===== src/rtl/pwm_duty_ramp_ctrl.sv =====
// Duty-cycle ramp controller in front of a PWM generator: buttons and host writes
// share one target, and the applied duty walks toward it only on PWM period boundaries.
module pwm_duty_ramp_ctrl #(
  parameter int DUTY_W       = 4,
  parameter int DUTY_MAX     = 10,
  parameter int DEFAULT_DUTY = 5,
  parameter int RAMP_PERIODS = 2
) (
  input  logic              clk,
  input  logic              rst,
  input  logic              enable,
  input  logic              period_start,
  input  logic              inc_pulse,
  input  logic              dec_pulse,
  input  logic              set_valid,
  input  logic [DUTY_W-1:0] set_duty,
  output logic              set_ready,
  output logic [DUTY_W-1:0] duty,
  output logic [DUTY_W-1:0] target,
  output logic              busy,
  output logic              at_target,
  output logic              clamp_err
);

  localparam int CNT_W = (RAMP_PERIODS > 1) ? $clog2(RAMP_PERIODS) : 1;
  localparam logic [DUTY_W-1:0] MAX  = DUTY_W'(DUTY_MAX);
  localparam logic [DUTY_W-1:0] DFLT = DUTY_W'(DEFAULT_DUTY);
  localparam logic [CNT_W-1:0]  LAST = CNT_W'(RAMP_PERIODS - 1);

  typedef enum logic [2:0] {
    S_OFF  = 3'b001,
    S_IDLE = 3'b010,
    S_RAMP = 3'b100
  } state_t;

  state_t            state, state_nxt;
  logic [DUTY_W-1:0] duty_nxt, target_nxt, step;
  logic [CNT_W-1:0]  cnt, cnt_nxt;
  logic              set_accept, clamp_nxt;
  logic              busy_nxt, at_target_nxt, set_ready_nxt;

  // set_ready is a registered copy of (state != RAMP), so gating on it is exact
  assign set_accept = set_valid && set_ready;
  assign step       = (duty < target) ? duty + 1'b1 : duty - 1'b1;

  // Target register: host write wins over buttons; saturate before +/-1.
  always_comb begin
    target_nxt = target;
    clamp_nxt  = 1'b0;
    if (set_accept) begin
      clamp_nxt  = (set_duty > MAX);
      target_nxt = (set_duty > MAX) ? MAX : set_duty;
    end else if (inc_pulse && !dec_pulse && (target < MAX)) begin
      target_nxt = target + 1'b1;
    end else if (dec_pulse && !inc_pulse && (target != '0)) begin
      target_nxt = target - 1'b1;
    end
  end

  always_ff @(posedge clk) begin
    if (rst) begin
      state     <= S_OFF;
      busy      <= 1'b0;
      at_target <= 1'b0;
      set_ready <= 1'b1;
    end else begin
      state     <= state_nxt;
      busy      <= busy_nxt;
      at_target <= at_target_nxt;
      set_ready <= set_ready_nxt;
    end
  end

  always_comb begin
    state_nxt = state;
    duty_nxt  = duty;
    cnt_nxt   = cnt;
    case (state)
      S_OFF: begin
        duty_nxt = '0;
        if (enable) begin
          state_nxt = (target != '0) ? S_RAMP : S_IDLE;
          cnt_nxt   = '0;
        end
      end
      S_IDLE, S_RAMP: begin
        // A pending shutdown freezes the duty until the period boundary.
        if (!enable) begin
          if (period_start) begin
            duty_nxt  = '0;
            cnt_nxt   = '0;
            state_nxt = S_OFF;
          end
        end else if (state == S_IDLE) begin
          if (target != duty) begin
            state_nxt = S_RAMP;
            cnt_nxt   = '0;
          end
        end else if (target == duty) begin
          state_nxt = S_IDLE;
        end else if (period_start) begin
          if (cnt == LAST) begin
            duty_nxt = step;
            cnt_nxt  = '0;
            if (step == target) state_nxt = S_IDLE;
          end else begin
            cnt_nxt = cnt + 1'b1;
          end
        end
      end
      default: begin
        state_nxt = S_OFF;
        duty_nxt  = '0;
      end
    endcase
  end

  always_comb begin
    busy_nxt      = (state_nxt == S_RAMP);
    at_target_nxt = (state_nxt == S_IDLE);
    set_ready_nxt = (state_nxt != S_RAMP);
  end

  always_ff @(posedge clk) begin
    if (rst) begin
      duty      <= '0;
      target    <= DFLT;
      cnt       <= '0;
      clamp_err <= 1'b0;
    end else begin
      duty      <= duty_nxt;
      target    <= target_nxt;
      cnt       <= cnt_nxt;
      clamp_err <= clamp_nxt;
    end
  end

endmodule


===== config.mk =====
export PLATFORM = ihp-sg13g2
export DESIGN_NAME = pwm_duty_ramp_ctrl
export DESIGN_NICKNAME = d
export VERILOG_FILES = /design/src/rtl/pwm_duty_ramp_ctrl.sv
export SDC_FILE = /design/constraint.sdc
export NUM_CORES = 1
export LEC_CHECK = 0
export ABC_AREA = 0
export BUFFER_PORTS_ARGS = -buffer_cell sg13g2_buf_2
export CORE_UTILIZATION = 53
export DETAILED_ROUTE_END_ITERATION = 8
export GPL_TIMING_DRIVEN = 1
export PLACE_DENSITY = 0.89
export SLEW_MARGIN = 20
export SYNTH_ARGS = -nofsm -noshare
export SYNTH_HDL_FRONTEND = slang
export SYNTH_SLANG_ARGS = --single-unit

===== constraint.sdc =====
create_clock -name clk -period 1.3 [get_ports clk]
set_input_delay 0.065 -clock clk [delete_from_list [all_inputs] [get_ports clk]]
set_output_delay 0.065 -clock clk [all_outputs]
set_load 0.01 [all_outputs]

===== ihp-sg13g2_excerpts/config.mk =====
# Excerpt of ihp-sg13g2/config.mk
# The design's config.mk overrides what is set with ?=.
export DONT_USE_CELLS += \
sg13g2_lgcp_1 \
sg13g2_sighold \
sg13g2_slgcp_1 \
sg13g2_dfrbp_2
export IO_PLACER_V ?= Metal2
export IO_PLACER_H ?= Metal3
export CORE_MARGIN ?= 17.5
export PLACE_DENSITY ?= 0.65
export MIN_ROUTING_LAYER    ?= Metal2
export MAX_ROUTING_LAYER    ?= Metal5

===== ihp-sg13g2_excerpts/tech.lef =====
# Excerpt of ihp-sg13g2/lef/sg13g2_tech.lef
LAYER Metal2
  TYPE ROUTING ;
  DIRECTION VERTICAL ;
  PITCH 0.48 ;
  WIDTH 0.20 ;
END Metal2
LAYER Metal3
  TYPE ROUTING ;
  DIRECTION HORIZONTAL ;
  PITCH 0.42 ;
  WIDTH 0.20 ;
END Metal3
LAYER Metal4
  TYPE ROUTING ;
  DIRECTION VERTICAL ;
  PITCH 0.48 ;
  WIDTH 0.20 ;
END Metal4
LAYER Metal5
  TYPE ROUTING ;
  DIRECTION HORIZONTAL ;
  PITCH 0.42 ;
  WIDTH 0.20 ;
END Metal5
# Excerpt of ihp-sg13g2/lef/sg13g2_stdcell.lef
SITE CoreSite
  CLASS CORE ;
  SIZE 0.48 BY 3.78 ;
END CoreSite

===== ihp-sg13g2_excerpts/setRC.tcl =====
# Excerpt of ihp-sg13g2/setRC.tcl
# kohm/um and pF/um, for estimates until the routed wires are extracted.
set_layer_rc -layer Metal2 -resistance 2.53519E-03 -capacitance 1.69121E-04
set_layer_rc -layer Metal3 -resistance 1.54329E-03 -capacitance 1.82832E-04
set_layer_rc -layer Metal4 -resistance 6.31424E-04 -capacitance 1.66454E-04
set_layer_rc -layer Metal5 -resistance 6.84051E-04 -capacitance 8.57431E-05
set_wire_rc -signal -resistance 2.07259E-03 -capacitance 1.73072E-04
set_wire_rc -clock -resistance 2.48603E-03 -capacitance 1.44812E-04

===== ihp-sg13g2_excerpts/cells.lib =====
/* An excerpt, not the whole library; the values are those that the flow read. Cells: for some kinds
   of gate, the type with the most total area after synthesis of run 1. Some cells of the worst
   setup path after synthesis of run 1 are included. Some of that path's arcs have their delay
   table, with only the index points near the path's slews and loads. Of an arc's conditions, only
   those that set its delay on the path are kept. Everything else is left out. */
/* ihp-sg13g2/lib/sg13g2_stdcell_typ_1p20V_25C.lib */
library (sg13g2_stdcell_typ_1p20V_25C) {
  delay_model : table_lookup;
  capacitive_load_unit (1,pf);
  leakage_power_unit : "1pW";
  time_unit : "1ns";
  voltage_unit : "1V";
  input_threshold_pct_fall : 50;
  input_threshold_pct_rise : 50;
  nom_temperature : 25;
  nom_voltage : 1.2;
  output_threshold_pct_fall : 50;
  output_threshold_pct_rise : 50;
  slew_lower_threshold_pct_fall : 20;
  slew_lower_threshold_pct_rise : 20;
  slew_upper_threshold_pct_fall : 80;
  slew_upper_threshold_pct_rise : 80;
  operating_conditions (sg13g2_stdcell_typ_1p20V_25C) {
    process : 1;
    temperature : 25;
    voltage : 1.2;
  }
  lu_table_template (TIMING_DELAY_7x7ds1) {
    variable_1 : input_net_transition;
    variable_2 : total_output_net_capacitance;
  }
  cell (sg13g2_a21o_1) {
    area : 12.7008;
    pin (X) {
      direction : "output";
      function : "((A1*A2)+B1)";
      max_capacitance : 0.3;
      timing () {
        related_pin : "A2";
        timing_sense : positive_unate;
        timing_type : combinational;
        when : "!B1";
        cell_rise (TIMING_DELAY_7x7ds1) {
          index_1 ("0.0186, 0.0966");
          index_2 ("0.001, 0.0234");
          values ( \
            "0.0846909, 0.155278", \
            "0.117911, 0.188922" \
          );
        }
      }
    }
    pin (A1) {
      direction : "input";
      capacitance : 0.00271758;
    }
    pin (A2) {
      direction : "input";
      capacitance : 0.00280734;
    }
    pin (B1) {
      direction : "input";
      capacitance : 0.00263163;
    }
  }
  cell (sg13g2_a21oi_1) {
    area : 9.072;
    cell_leakage_power : 114.477;
    pin (Y) {
      direction : "output";
      function : "!((A1*A2)+B1)";
      max_capacitance : 0.3;
    }
    pin (A1) {
      direction : "input";
      capacitance : 0.00301392;
    }
    pin (A2) {
      direction : "input";
      capacitance : 0.00304949;
    }
    pin (B1) {
      direction : "input";
      capacitance : 0.00287829;
    }
  }
  cell (sg13g2_buf_16) {
    area : 45.36;
    cell_leakage_power : 1385.39;
    pin (X) {
      direction : "output";
      function : "A";
      max_capacitance : 4.8;
    }
    pin (A) {
      direction : "input";
      capacitance : 0.0170499;
    }
  }
  cell (sg13g2_dfrbpq_1) {
    area : 48.9888;
    cell_leakage_power : 510.516;
    pin (Q) {
      direction : "output";
      function : "IQ";
      max_capacitance : 0.3;
      timing () {
        related_pin : "CLK";
        timing_sense : non_unate;
        timing_type : rising_edge;
        cell_rise (TIMING_DELAY_7x7ds1) {
          index_1 ("0.0186, 0.0966");
          index_2 ("0.0234, 0.039");
          values ( \
            "0.221556, 0.264872", \
            "0.259702, 0.303134" \
          );
        }
      }
    }
    pin (CLK) {
      direction : "input";
      capacitance : 0.00276968;
    }
    pin (D) {
      direction : "input";
      capacitance : 0.00141962;
    }
    pin (RESET_B) {
      direction : "input";
      capacitance : 0.00508666;
    }
    ff (IQ,IQN) {
      clear : "RESET_B'";
      clocked_on : "CLK";
      next_state : "D";
    }
  }
  cell (sg13g2_nand2b_1) {
    area : 9.072;
    cell_leakage_power : 128.618;
    pin (Y) {
      direction : "output";
      function : "!(!A_N*B)";
      max_capacitance : 0.3;
    }
    pin (A_N) {
      direction : "input";
      capacitance : 0.00224218;
    }
    pin (B) {
      direction : "input";
      capacitance : 0.00302537;
    }
  }
  cell (sg13g2_nand4_1) {
    area : 10.8864;
    pin (Y) {
      direction : "output";
      function : "!(A*B*C*D)";
      max_capacitance : 0.3;
      timing () {
        related_pin : "A";
        timing_sense : negative_unate;
        timing_type : combinational;
        cell_fall (TIMING_DELAY_7x7ds1) {
          index_1 ("0.174, 0.3294");
          index_2 ("0.001, 0.0234");
          values ( \
            "0.101703, 0.302745", \
            "0.128065, 0.362824" \
          );
        }
      }
    }
    pin (A) {
      direction : "input";
      capacitance : 0.00287103;
    }
    pin (B) {
      direction : "input";
      capacitance : 0.00301034;
    }
    pin (C) {
      direction : "input";
      capacitance : 0.00302907;
    }
    pin (D) {
      direction : "input";
      capacitance : 0.00299934;
    }
  }
  cell (sg13g2_nor4_2) {
    area : 21.7728;
    pin (Y) {
      direction : "output";
      function : "!(A+B+C+D)";
      max_capacitance : 0.6;
      timing () {
        related_pin : "A";
        timing_sense : negative_unate;
        timing_type : combinational;
        cell_rise (TIMING_DELAY_7x7ds1) {
          index_1 ("0.0186, 0.0966");
          index_2 ("0.001, 0.0468");
          values ( \
            "0.111204, 0.386114", \
            "0.13666, 0.41212" \
          );
        }
      }
    }
    pin (A) {
      direction : "input";
      capacitance : 0.00575888;
    }
    pin (B) {
      direction : "input";
      capacitance : 0.00571716;
    }
    pin (C) {
      direction : "input";
      capacitance : 0.00567206;
    }
    pin (D) {
      direction : "input";
      capacitance : 0.00553397;
    }
  }
  cell (sg13g2_xnor2_1) {
    area : 14.5152;
    pin (Y) {
      direction : "output";
      function : "!(A^B)";
      max_capacitance : 0.3;
      timing () {
        related_pin : "A";
        timing_sense : non_unate;
        timing_type : combinational;
        cell_rise (TIMING_DELAY_7x7ds1) {
          index_1 ("0.0186, 0.0966");
          index_2 ("0.001, 0.0234, 0.039");
          values ( \
            "0.0543961, 0.186415, 0.276347", \
            "0.0819378, 0.218583, 0.308879" \
          );
        }
      }
    }
    pin (A) {
      direction : "input";
      capacitance : 0.00562179;
    }
    pin (B) {
      direction : "input";
      capacitance : 0.00508831;
    }
  }
}

# After elaboration in Yosys (flattened, before gate mapping)
# Index checks and enable logic that the tools add are counted.
[op_classes]
addsub = 5
magnitude_cmp = 3
eq_ne = 17
reduce_logical = 17
n_mux = 31
bitwise_logic = 2
[op_table]
columns = ["operator", "n"]
rows = [
  ["$mux 4", 11],
  ["$mux 3", 10],
  ["$ne 4x4->1 const B", 3],
  ["$add 4x1->4 const B", 2],
  ["$eq 4x4->1", 2],
  ["$mux 1", 8],
  ["$sub 4x1->4 const B", 2],
  ["$eq 3x2->1 const B", 2],
  ["$eq 3x3->1 const B", 2],
  ["$ne 2x2->1 const B", 3],
  ["$ne 3x3->1 const B", 2],
  ["$pmux 3 s2", 1],
  ["$reduce_and 6->1", 1],
  ["$reduce_bool 3->1", 2],
  ["$reduce_or 2->1", 3],
  ["$logic_and 1x1->1", 5],
  ["$reduce_and 5->1", 1],
  ["$gt 4x4->1 const B", 1],
  ["$lt 4x4->1", 1],
  ["$lt 4x4->1 const B", 1],
  ["$ne 4x4->1", 1],
  ["$reduce_bool 2->1", 2],
  ["$reduce_bool 4->1", 1],
  ["$eq 3x1->1 const B", 1],
  ["other kinds (5)", 7],
]
[totals]
out_inout_bits = 12
word_cells = 83
input_bits = 11
ff_bits = 16

# Logic depth before layout (Yosys ltp)
# Gate-level depths: netlist of run 1.
[depth]
ltp_word = 11
depth_mapped = 8
depth_no_buf = 6

# Worst setup path after synthesis of run 1
# Ideal clock, no wire load.
[synth_path]
path_type = "flip-flop to flip-flop"
startpoint = "reg target[2]"
endpoint = "reg at_target"
arrival_ns = 1.222
setup_slack_ns = -0.039
setup_time_ns = 0.118
required_ns = 1.182
path_buffers = 1
period_less_slack_ns = 1.339
stages_incl_launch_ff = 8
cell_sequence = "dfrbpq_1 -> buf_16 -> xnor2_1 -> nand4_1 -> a221oi_1 -> nor2_1 -> nor4_2 -> a21o_1"
[synth_between]
elab_chain_len = 11
word_cells_on_any_way = 17
cone_classes = "1 x order compare; 4 x eq/ne; 11 x mux; 1 x reduce/logical"
[synth_rtl]
columns = ["item", "line", "rtl"]
rows = [
  ["from (decl)", "19", "output logic [DUTY_W-1:0] target,"],
  ["from (signal assigned)", "132", "target <= target_nxt;"],
  ["$lt 4x4->1", "44", "assign step = (duty < target) ? duty + 1'b1 : duty - 1'b1;"],
  ["$mux 4", "44", ""],
  ["$eq 4x4->1", "105", "if (step == target) state_nxt = S_IDLE;"],
  ["$mux 3", "105", ""],
  ["$mux 3", "102", "if (cnt == LAST) begin"],
  ["$mux 3", "101", "end else if (period_start) begin"],
  ["$mux 3", "99", "end else if (target == duty) begin"],
  ["$mux 3", "94", "end else if (state == S_IDLE) begin"],
  ["$mux 3", "88", "if (!enable) begin"],
  ["$pmux 3 s2 (*)", "78", "case (state)"],
  ["$eq 3x2->1 (*)", "120", "at_target_nxt = (state_nxt == S_IDLE);"],
  ["to (signal assigned)", "69", "at_target <= at_target_nxt;"],
  ["to (decl)", "21", "output logic at_target,"],
]
# Mark *: on every way between the ends. The rest lies on a longest branch, timed or not.
# A chain may end at the register's enable or synchronous reset.

# Worst setup path in the final report of run 1
[layout_path]
startpoint = "reg target[3]"
endpoint = "reg duty[2]"
[layout_between]
elab_chain_len = 7
word_cells_on_any_way = 11
cone_classes = "1 x order compare; 2 x eq/ne; 6 x mux; 2 x reduce/logical"
[layout_rtl]
columns = ["item", "line", "rtl"]
rows = [
  ["$lt 4x4->1", "44", ""],
  ["$mux 4", "44", ""],
  ["$mux 4", "102", ""],
  ["$mux 4", "101", ""],
  ["$mux 4", "99", ""],
  ["$mux 4", "94", ""],
  ["$mux 4", "88", ""],
  ["to (signal assigned)", "131", "duty <= duty_nxt;"],
  ["to (decl)", "18", "output logic [DUTY_W-1:0] duty,"],
]
# Parallel ways exist; a longest one is shown, timed or not. The select of a mux whose other input is x is not followed.

# Cells and area after synthesis of run 1, for the excerpt's cell types
[synth_cell_usage]
columns = ["cell_type", "n", "area_um2"]
rows = [
  ["dfrbpq_1", 14, 685.8],
  ["buf_16", 4, 181.4],
  ["a21oi_1", 19, 172.4],
  ["nand2b_1", 14, 127.0],
  ["a21o_1", 6, 76.2],
  ["xnor2_1", 4, 58.1],
  ["nand4_1", 2, 21.8],
  ["nor4_2", 1, 21.8],
  ["other types (24)", 123, 1195.5],
  ["all cells", 187, 2539.9],
]

# Worst setup path after synthesis of run 1, arc by arc
# Ideal clock, no wire load.
[synth_path_start]
path_type = "flip-flop to flip-flop"
launch_clock_arrival_ns = 0.0000
[synth_arcs]
columns = ["cell_type", "pins", "edge_in_out", "input_transition_ns", "load_cap_pF", "arc_delay_ns", "out_arrival_ns"]
rows = [
  ["dfrbpq_1", "CLK -> Q", "rise -> rise", 0.0000, 0.0273, 0.2234, 0.2234],
  ["buf_16", "A -> X", "rise -> rise", 0.1189, 0.0315, 0.1068, 0.3302],
  ["xnor2_1", "A -> Y", "rise -> rise", 0.0265, 0.0216, 0.1793, 0.5095],
  ["nand4_1", "A -> Y", "rise -> fall", 0.2151, 0.0058, 0.1537, 0.6632],
  ["a221oi_1", "B2 -> Y", "fall -> rise", 0.1291, 0.0065, 0.1950, 0.8581],
  ["nor2_1", "A -> Y", "rise -> fall", 0.1554, 0.0121, 0.1063, 0.9644],
  ["nor4_2", "A -> Y", "fall -> rise", 0.0735, 0.0028, 0.1402, 1.1046],
  ["a21o_1", "A2 -> X", "rise -> rise", 0.0912, 0.0014, 0.1169, 1.2215],
]
[synth_capture]
arrival_ns = 1.2215
required_ns = 1.1822
setup_slack_ns = -0.0394

==> results.toml, run 1 <==
[routing]
vias_per_cell = 6.33
num_vias = 1670
firstDrtPassIters = 4
drc_errors = 0
wl_per_cell_um = 22.4
wl_um = 5900
postRouteAntennaNets = 0
drt_iter0_markers = 187

[cts]
clkSinkCount = 14
ctsRootBufferMaster = "buf_2"
cts_buffer_depth = 2
cts_max_level = 1
clock_latency_ps = 180
cts-buffers-inserted = 3
path_clk_slew_ps = 80
cts_tree = "built"

[yosys]
synth.top_cell.area_share = 0.270
synth_area_sq_mm = 0.00254
yosys-top-cells-area = "dfrbpq_1 (27%), buf_16 (7.1%), a21oi_1 (6.8%), a221oi_1 (5.1%), nand2b_1 (5.0%)"
avgSynthCellArea_sq_um = 13.6
yosysSeqAreaShare = 0.270
synth_top_cell_by_area = "dfrbpq_1"
yosys_warnings = 1
synth-seq-cells = 14
yosysMostFrequentCell = "a21oi_1"
synth_ff_type = "dfrbpq_1"
ys_types = 32
ys_top_cells_by_count = "a21oi_1 (19), nor2_1 (15), dfrbpq_1 (14), nand2b_1 (14), o21ai_1 (14)"
syn_inst = 187

[die]
fp.dieArea_sq_mm = 0.0109
die_w_um = 104
die_y_um = 104
start_util = 0.576
io_pins = 23
nWellTaps = 0
core-area_sq_mm = 0.00441
rows = 17

[sta]
rsz0062_at_grt = "yes"
fin_skew_ps = 8.32
fin_crit_sh = 1.07
setup_viol = 7
period_needed_ps = 1390
drv_fanout = 0
tightest_slew_ps = 257
finalHoldViolCount = 0
setup_ws_ps = -93.8
finalMaxSlewViolations = 0
whs_ps = 32.1
max_slew_margin = 0.897
fmax_mhz = 717

[global_routing]
antenna_found_initial = 0
grt_pass1_vias = 1538
grt_pass1_wl_um = 9000
overflow = 0
grt_max_degree = 9
grt_use_total = 0.0723

[finish]
final_cells = 264
drive_above_1_share = 0.205
diodes = 0
layout.nets = 277
area_delta_synth_final_pct = 20.3

[worst_setup_path]
ff2ff_path_depth = 9
critPathMaxFanout = 8
cp.required_ps = 1350
start_kind = "register"
arrival_ps = 1440
end_kind = "register"
reg2reg_to = "duty[2]"
r2r_start = "target[3]"
rrSetupSlack_ps = -90
setup.worst_path.class = "reg2reg"

[worst_hold_path]
hold_depth = 2
hold_path_end = "cnt"
hold_start = "rst"
hold_path_class = "in2reg"

[power_and_ir_drop]
leakagePower_uw = 0.102
cellPowerDensity_mw_per_mm2 = 332
vdd.ir_drop.worst_v = 0.00446

[outcome]
violations = "negative setup slack"
status = "complete, but fails checks"

[place]
dp_slack_ps = -26.5
place.gp.congestion = 0.475
post-dp-hpwl_um = 4020
numPortBuffers = 22
place_inst = 242

[flow_run]
cap_violations = 0
-- state kept, by name (all words and copies together), names as in the netlist --
register,flops
cnt,1
duty,4
clamp_err,1
set_ready,1
at_target,1
busy,1
state,1
target,4
-- per-layer routing --
layer,vias up,GRT usage,wire length (um)
Metal4,0,0.00225,601
Metal2,730,0.199,2970
Metal5,-,0,0
Metal1,826,-,-
Metal3,114,0.101,2330
-- critical path, cell delays in order, from the launching register on --
cell	delay, ps
dfrbpq_2	210
buf_1	80
buf_2	130
inv_1	60
o21ai_1	100
nand3_1	190
buf_2	130
a221oi_1	160
o21ai_1	110
a21oi_2	80
-- cells in the final DEF, fill, tap and decap left out, types with 2 or more instances in the layout --
cell,Yosys,routed
a21o_1,6,6
a21oi_1,19,16
xor2_1,2,2
buf_1,3,38
or2_1,2,2
a21oi_2,1,4
mux2_1,4,4
and3_1,2,2
inv_1,8,8
nand2_1,13,12
dfrbpq_2,0,6
nand2b_1,14,14
nor3_1,8,6
or4_1,3,3
dfrbpq_1,14,8
nor3_2,0,2
nor2_1,15,14
buf_2,2,36
nor4_1,5,5
nand3_1,6,6
nor2b_1,7,6
tiehi,1,14
o21ai_1,14,14
a221oi_1,9,9
and2_1,7,7
nand4_1,2,2
xnor2_1,4,4
a22oi_1,6,6
-- metrics by stage --
stage	TNS [ps]	instance area [sq um]	utilization	total power, uW
after CTS	-7.91	2970	0.674	996
final	-467	3060	0.693	1020
after global placement	0	2830	0.642	848
after detailed placement	-31.7	2830	0.642	853
after global routing	-1030	3060	0.693	1070
after floorplan	0	2650	-	791
-- layout make-up --
| cell class | count | area, sq um |
|---|---|---|
| multi-input combinational | 154 | 1610 |
| fill | 218 | 1360 |
| sequential | 14 | 697 |
| timing repair buffer | 71 | 575 |
| tie | 14 | 102 |
| inverter | 8 | 43.5 |
| clock buffer | 3 | 27.2 |
-- power by group --
group          switching (uW)  total, uW  internal [uW]
Combinational             158        276            119
Sequential               12.3        606            593
Clock                    86.8        134           46.6
Total                     257       1020            758
-- timing repair --
action | CTS | global route
setup endpoints to repair | 3 | 8
gates resized for setup | 5 | 11
pin swaps | 7 | 23
hold buffers | 0 | 0
endpoints found under the hold margin | 0 | 0
setup buffers | 13 | 8
-- cells by family (layout without fill, tap and decap cells) --
logic type | count (synthesis) | in the layout | synth area share
AND/OR/NAND/NOR | 89 | 89 | 0.324
AO/OA/AOI/OAI | 55 | 55 | 0.231
multiplexers | 4 | 4 | 0.0286
flip-flops | 14 | 14 | 0.270
XOR/XNOR | 6 | 6 | 0.0343
buffers and inverters | 18 | 82 | 0.110
other | 1 | 14 | 0.00286
-- worst max-delay path by stage --
stage                          from   endpoint  slack, ps  depth (start not counted)
final                     target[3]    duty[2]        -90                          9
after CTS                 target[3]    duty[3]         -5                          7
after floorplan           target[2]  at_target          1                          7
after global placement      duty[3]  set_ready         30                          6
after detailed placement    duty[3]  at_target        -30                          6
after global routing        duty[3]  at_target       -200                          9
Note: power is estimated with default switching activity, not from simulation.
==> run 2: changes to the inputs <==
Settings changed: CELL_PAD_IN_SITES_DETAIL_PLACEMENT from default to 0, CELL_PAD_IN_SITES_GLOBAL_PLACEMENT from default to 2, CORE_UTILIZATION 53 to 33.
==> run 2 against run 1 <==
Against the previous run:
- the run still ends with negative setup slack unresolved
- core utilization is 26 points lower
- critical path depth is 1 lower
- clock skew is 5.7 ps lower
- final cell count is 1.5% higher
- combinational power hardly changed
- worst hold slack better by 9.8 ps
- routed wire length is 6.3% lower
- maximum frequency is 1.8% higher
- count of clock-buffer cells in the layout stayed put
- global-route usage is 2.3 points lower
- total power is 3.4% higher
==> results.toml, run 2 (same netlist as run 1, synthesis figures left out) <==
[routing]
vias_per_cell = 5.82
postRouteAntennaNets = 0
drc_errors = 0
firstDrtPassIters = 4
wl_um = 5530
wl_metal2_um = 3030
wl_per_cell_um = 20.6
num_vias = 1559
metal3_length_um = 2380
drt_iter0_markers = 93
wl_metal4_um = 125

[die]
nWellTaps = 0
die_y_um = 123
rows = 22
die_w_um = 123
start_util = 0.350
fp.dieArea_sq_mm = 0.0151
core-area_sq_mm = 0.00726
io_pins = 23

[worst_setup_path]
cp.required_ps = 1360
rrSetupSlack_ps = -70
worst_path_largest_cell_delay_ps = 290
critPathMaxFanout = 4
critPathSlowestCell = "a221oi_1"
arrival_ps = 1430
crit_chain = "xnor2_1 -> buf_2 -> and3_1 -> buf_1 -> a21oi_2 -> a221oi_1 -> nor3_2 -> a21o_1"
start_kind = "register"
cp_top_family = "compound AO/OA/AOI/OAI gates"
cp.buffers_inverters = 2
end_kind = "register"
setup.worst_path.class = "reg2reg"

[finish]
multiInputGateArea_sq_mm = 0.00160
post-route-util = 0.428
diodes = 0
area_delta_synth_final_pct = 22.5
layout.nets = 281
seq_area_sq_um = 693
top_regs = "duty: 4 flops, target: 4 flops"
fillCellCount = 486
layout_commonest_cell = "buf_1"
drive_above_1_share = 0.194
final_cell_mix = "buf_1 (41), buf_2 (32), a21oi_1 (16)"

[place]
place.gp.congestion = 0.459
post-dp-hpwl_um = 4320
numPortBuffers = 22

[sta]
fin_crit_sh = 1.05
fin_skew_ps = 2.67
finalHoldViolCount = 0
drv_fanout = 0
finalMaxSlewViolations = 0
whs_ps = 41.9
max_slew_margin = 0.883
setup_ws_ps = -68.7
fmax_mhz = 731
rsz0062_at_grt = "yes"
tightest_slew_ps = 294
period_needed_ps = 1370
setup_viol = 5

[worst_hold_path]
hold_path_class = "in2reg"

[cts]
cts_buffer_depth = 2
path_clk_slew_ps = 50
cts-buffers-inserted = 3
cts_max_level = 1
ctsRootBufferMaster = "buf_4"
clkSinkCount = 14
cts_tree = "built"
clock_latency_ps = 170
ctsHoldBuffers = 0

[outcome]
violations = "negative setup slack"
status = "complete, but fails checks"

[power_and_ir_drop]
finalPower_uw = 1050
leakagePower_uw = 0.269
vdd.ir_drop.worst_v = 0.00280
cellPowerDensity_mw_per_mm2 = 337

[global_routing]
grt_pass1_wl_um = 8860
grt_use_total = 0.0491
grt_pass1_vias = 1560
grt_max_degree = 9
antenna_found_initial = 0
overflow = 0

[flow_run]
cap_violations = 0
==> run 2: cell count changes in the layout (fill, tap and decap cells not counted) <==
cell      before  now
dfrbpq_2       6    4
buf_4          0    4
dfrbpq_1       8   10
buf_8          0    1
buf_2         36   32
buf_1         38   41
nor3_2         2    1
nor3_1         6    7
==> run 2: final timing paths <==
kind	start	end	depth (start not counted)
worst max register to register	duty[2]	set_ready	8
worst max-delay path	duty[2]	set_ready	8
worst min register to register	set_ready	clamp_err	2
worst min-delay path	rst	cnt	2
==> run 2: routing by layer <==
metal   vias to the layer above  global-route usage  share of wire
Metal5                        -                   0              0
Metal4                        0                   0          0.023
Metal3                       25              0.0744           0.43
Metal2                      699               0.129           0.55
Metal1                      835                   -              -
==> run 2: repair_timing <==
item,4_1_cts,5_1_grt
resized for setup,8,7
setup endpoints to repair,5,7
setup buffers,12,2
pin swaps,8,1
==> run 2: power breakdown <==
part | internal, uW | switching, uW
logic | 119 | 154
clock network | 85.1 | 83.9
registers | 597 | 10.0
total | 801 | 248
==> run 2: cell type report <==
class,count,area share
sequential,14,0.223
timing repair buffer,75,0.201
inverter,8,0.0140
clock buffer,3,0.0140
multi-input combinational,154,0.515
tie,14,0.0327
==> run 2: stage by stage <==
| step | instances | cell area (sq um) | TNS [ps] | worst slack (ps) |
|---|---|---|---|---|
| 4_1_cts | 266 | 3080 | -12.1 | -9.40 |
| 5_1_grt | 268 | 3110 | -811 | -152 |
| 2_1_floorplan | 200 | 2650 | 0 | 1.29 |
| 3_3_place_gp | 251 | 2900 | -113 | -108 |
| 6_report | 268 | 3110 | -219 | -68.7 |
| 3_5_place_dp | 251 | 2900 | -104 | -72.8 |
==> run 3: changes to the inputs <==
Settings changed: HOLD_SLACK_MARGIN from default to 0.12.
==> run 3 against run 2 <==
Against the previous run:
- the flow still finishes with violations (negative setup slack)
- clock skew barely moved
- core utilization is 1.1 points higher
- final cell count rose by 1.9%
- setup slack gained 13 ps
- die area did not move
==> results.toml, run 3 (same netlist as run 1, synthesis figures left out) <==
[place]
place_inst = 251
post-dp-hpwl_um = 4320
dp_slack_ps = -72.8
place.gp.congestion = 0.459
numPortBuffers = 22

[die]
die_y_um = 123
die_w_um = 123
core-area_sq_mm = 0.00726
rows = 22
io_pins = 23
start_util = 0.350
nWellTaps = 0
fp.dieArea_sq_mm = 0.0151

[finish]
drive_above_1_share = 0.190
area_delta_synth_final_pct = 25.7
top_regs = "duty: 4 flops, target: 4 flops"
final_cell_mix = "buf_1 (41), buf_2 (32), a21oi_1 (16)"
layout.nets = 286
final_cells = 273
layout_commonest_cell = "buf_1"
diodes = 0

[worst_hold_path]
hold_depth = 3
hold_start = "set_duty[2]"
hold_path_class = "in2reg"
hold_path_end = "target[1]"

[worst_setup_path]
worst_path_largest_cell_delay_ps = 280
cp_top_family = "compound AO/OA/AOI/OAI gates"
critical_path_depth = 8
critPathMaxFanout = 4
setup.worst_path.class = "reg2reg"
start_kind = "register"
arrival_ps = 1420
end_kind = "register"
rrSetupSlack_ps = -60
reg2reg_to = "set_ready"
crit_start = "duty[2]"
cp.required_ps = 1360
critPathSlowestCell = "a221oi_1"
crit_chain = "xnor2_1 -> buf_2 -> and3_1 -> buf_1 -> a21oi_2 -> a221oi_1 -> nor3_2 -> a21o_1"
ff2ff_path_depth = 8
r2r_start = "duty[2]"
cp.buffers_inverters = 2

[power_and_ir_drop]
leakagePower_uw = 0.267
vdd.ir_drop.worst_v = 0.00280
cellPowerDensity_mw_per_mm2 = 331
finalPower_uw = 1060

[routing]
wl_per_cell_um = 20.5
firstDrtPassIters = 4
num_vias = 1574
postRouteAntennaNets = 0
wl_um = 5600
drt_iter0_markers = 94
vias_per_cell = 5.77
drc_errors = 0

[sta]
finalMaxSlewViolations = 0
setup_viol = 5
drv_fanout = 0
setup_ws_ps = -55.4
tightest_slew_ps = 284
fmax_mhz = 738
fin_crit_sh = 1.04
max_slew_margin = 0.887
fin_skew_ps = 2.66
finalHoldViolCount = 0
period_needed_ps = 1360
rsz0062_at_grt = "yes"

[cts]
cts-buffers-inserted = 3
cts_buffer_depth = 2
clkSinkCount = 14
cts_tree = "built"
clock_latency_ps = 170
ctsRootBufferMaster = "buf_4"
path_clk_slew_ps = 50
cts_max_level = 1

[global_routing]
top_usage_layer = "Metal2"
antenna_found_initial = 0
grt_pass1_wl_um = 8950
grt_use_total = 0.0495
overflow = 0
metal2_usage = 0.132
grt_pass1_vias = 1574
grt_util_metal3 = 0.0737
metal4_usage = 0
grt_max_degree = 9

[outcome]
violations = "negative setup slack"
status = "complete, but fails checks"

[flow_run]
cap_violations = 0
==> run 3: final cells by class <==
cell class | count | area [sq um]
Multi-Input combinational cell | 154 | 1600
Fill cell | 479 | 4070
Inverter | 8 | 43.5
Tie cell | 14 | 102
Clock buffer | 3 | 43.5
Timing Repair Buffer | 80 | 708
Sequential cell | 14 | 693
==> run 3: power breakdown <==
group	total [uW]	switching, uW	internal (uW)
registers	607	9.97	597
clock network	168	83.0	85.1
logic	282	155	127
total	1060	248	809
==> run 3: per-stage QoR <==
stage / hold slack [ps] / setup TNS [ps] / utilization / area [sq um]
final: 136 / -187 / 0.440 / 3190
after global routing: 143 / -811 / 0.440 / 3190
after CTS: 128 / -12.1 / 0.435 / 3160
after detailed placement: 235 / -104 / 0.400 / 2900
after global placement: 231 / -113 / 0.400 / 2900
after floorplan: 154 / 0 / - / 2650
==> run 3: worst max path at each step <==
stage                      endpoint
after CTS                   duty[3]
after floorplan           at_target
after detailed placement    duty[1]
after global routing      set_ready
after global placement      duty[1]
final                     set_ready
==> run 3: worst reg2reg max path, stage by stage (launching register included) <==
cell and delay [ps]:
dfrbpq_2 200, xnor2_1 120, buf_2 130, and3_1 140, buf_1 80, a21oi_2 40
a221oi_1 280, nor3_2 110, a21o_1 130
==> run 3: timing repair <==
| action | CTS | global route |
|---|---|---|
| pin swaps | 8 | 1 |
| setup buffers | 12 | 2 |
| endpoints found under the setup margin | 5 | 7 |
| hold buffers | 5 | 0 |
| gates resized for setup | 8 | 7 |
| endpoints found under the hold margin | 4 | 0 |
==> run 3: routing by layer <==
metal	vias to the layer above	wire length (um)
Metal5	-	0
Metal4	0	136
Metal3	30	2370
Metal2	697	3100
Metal1	847	-
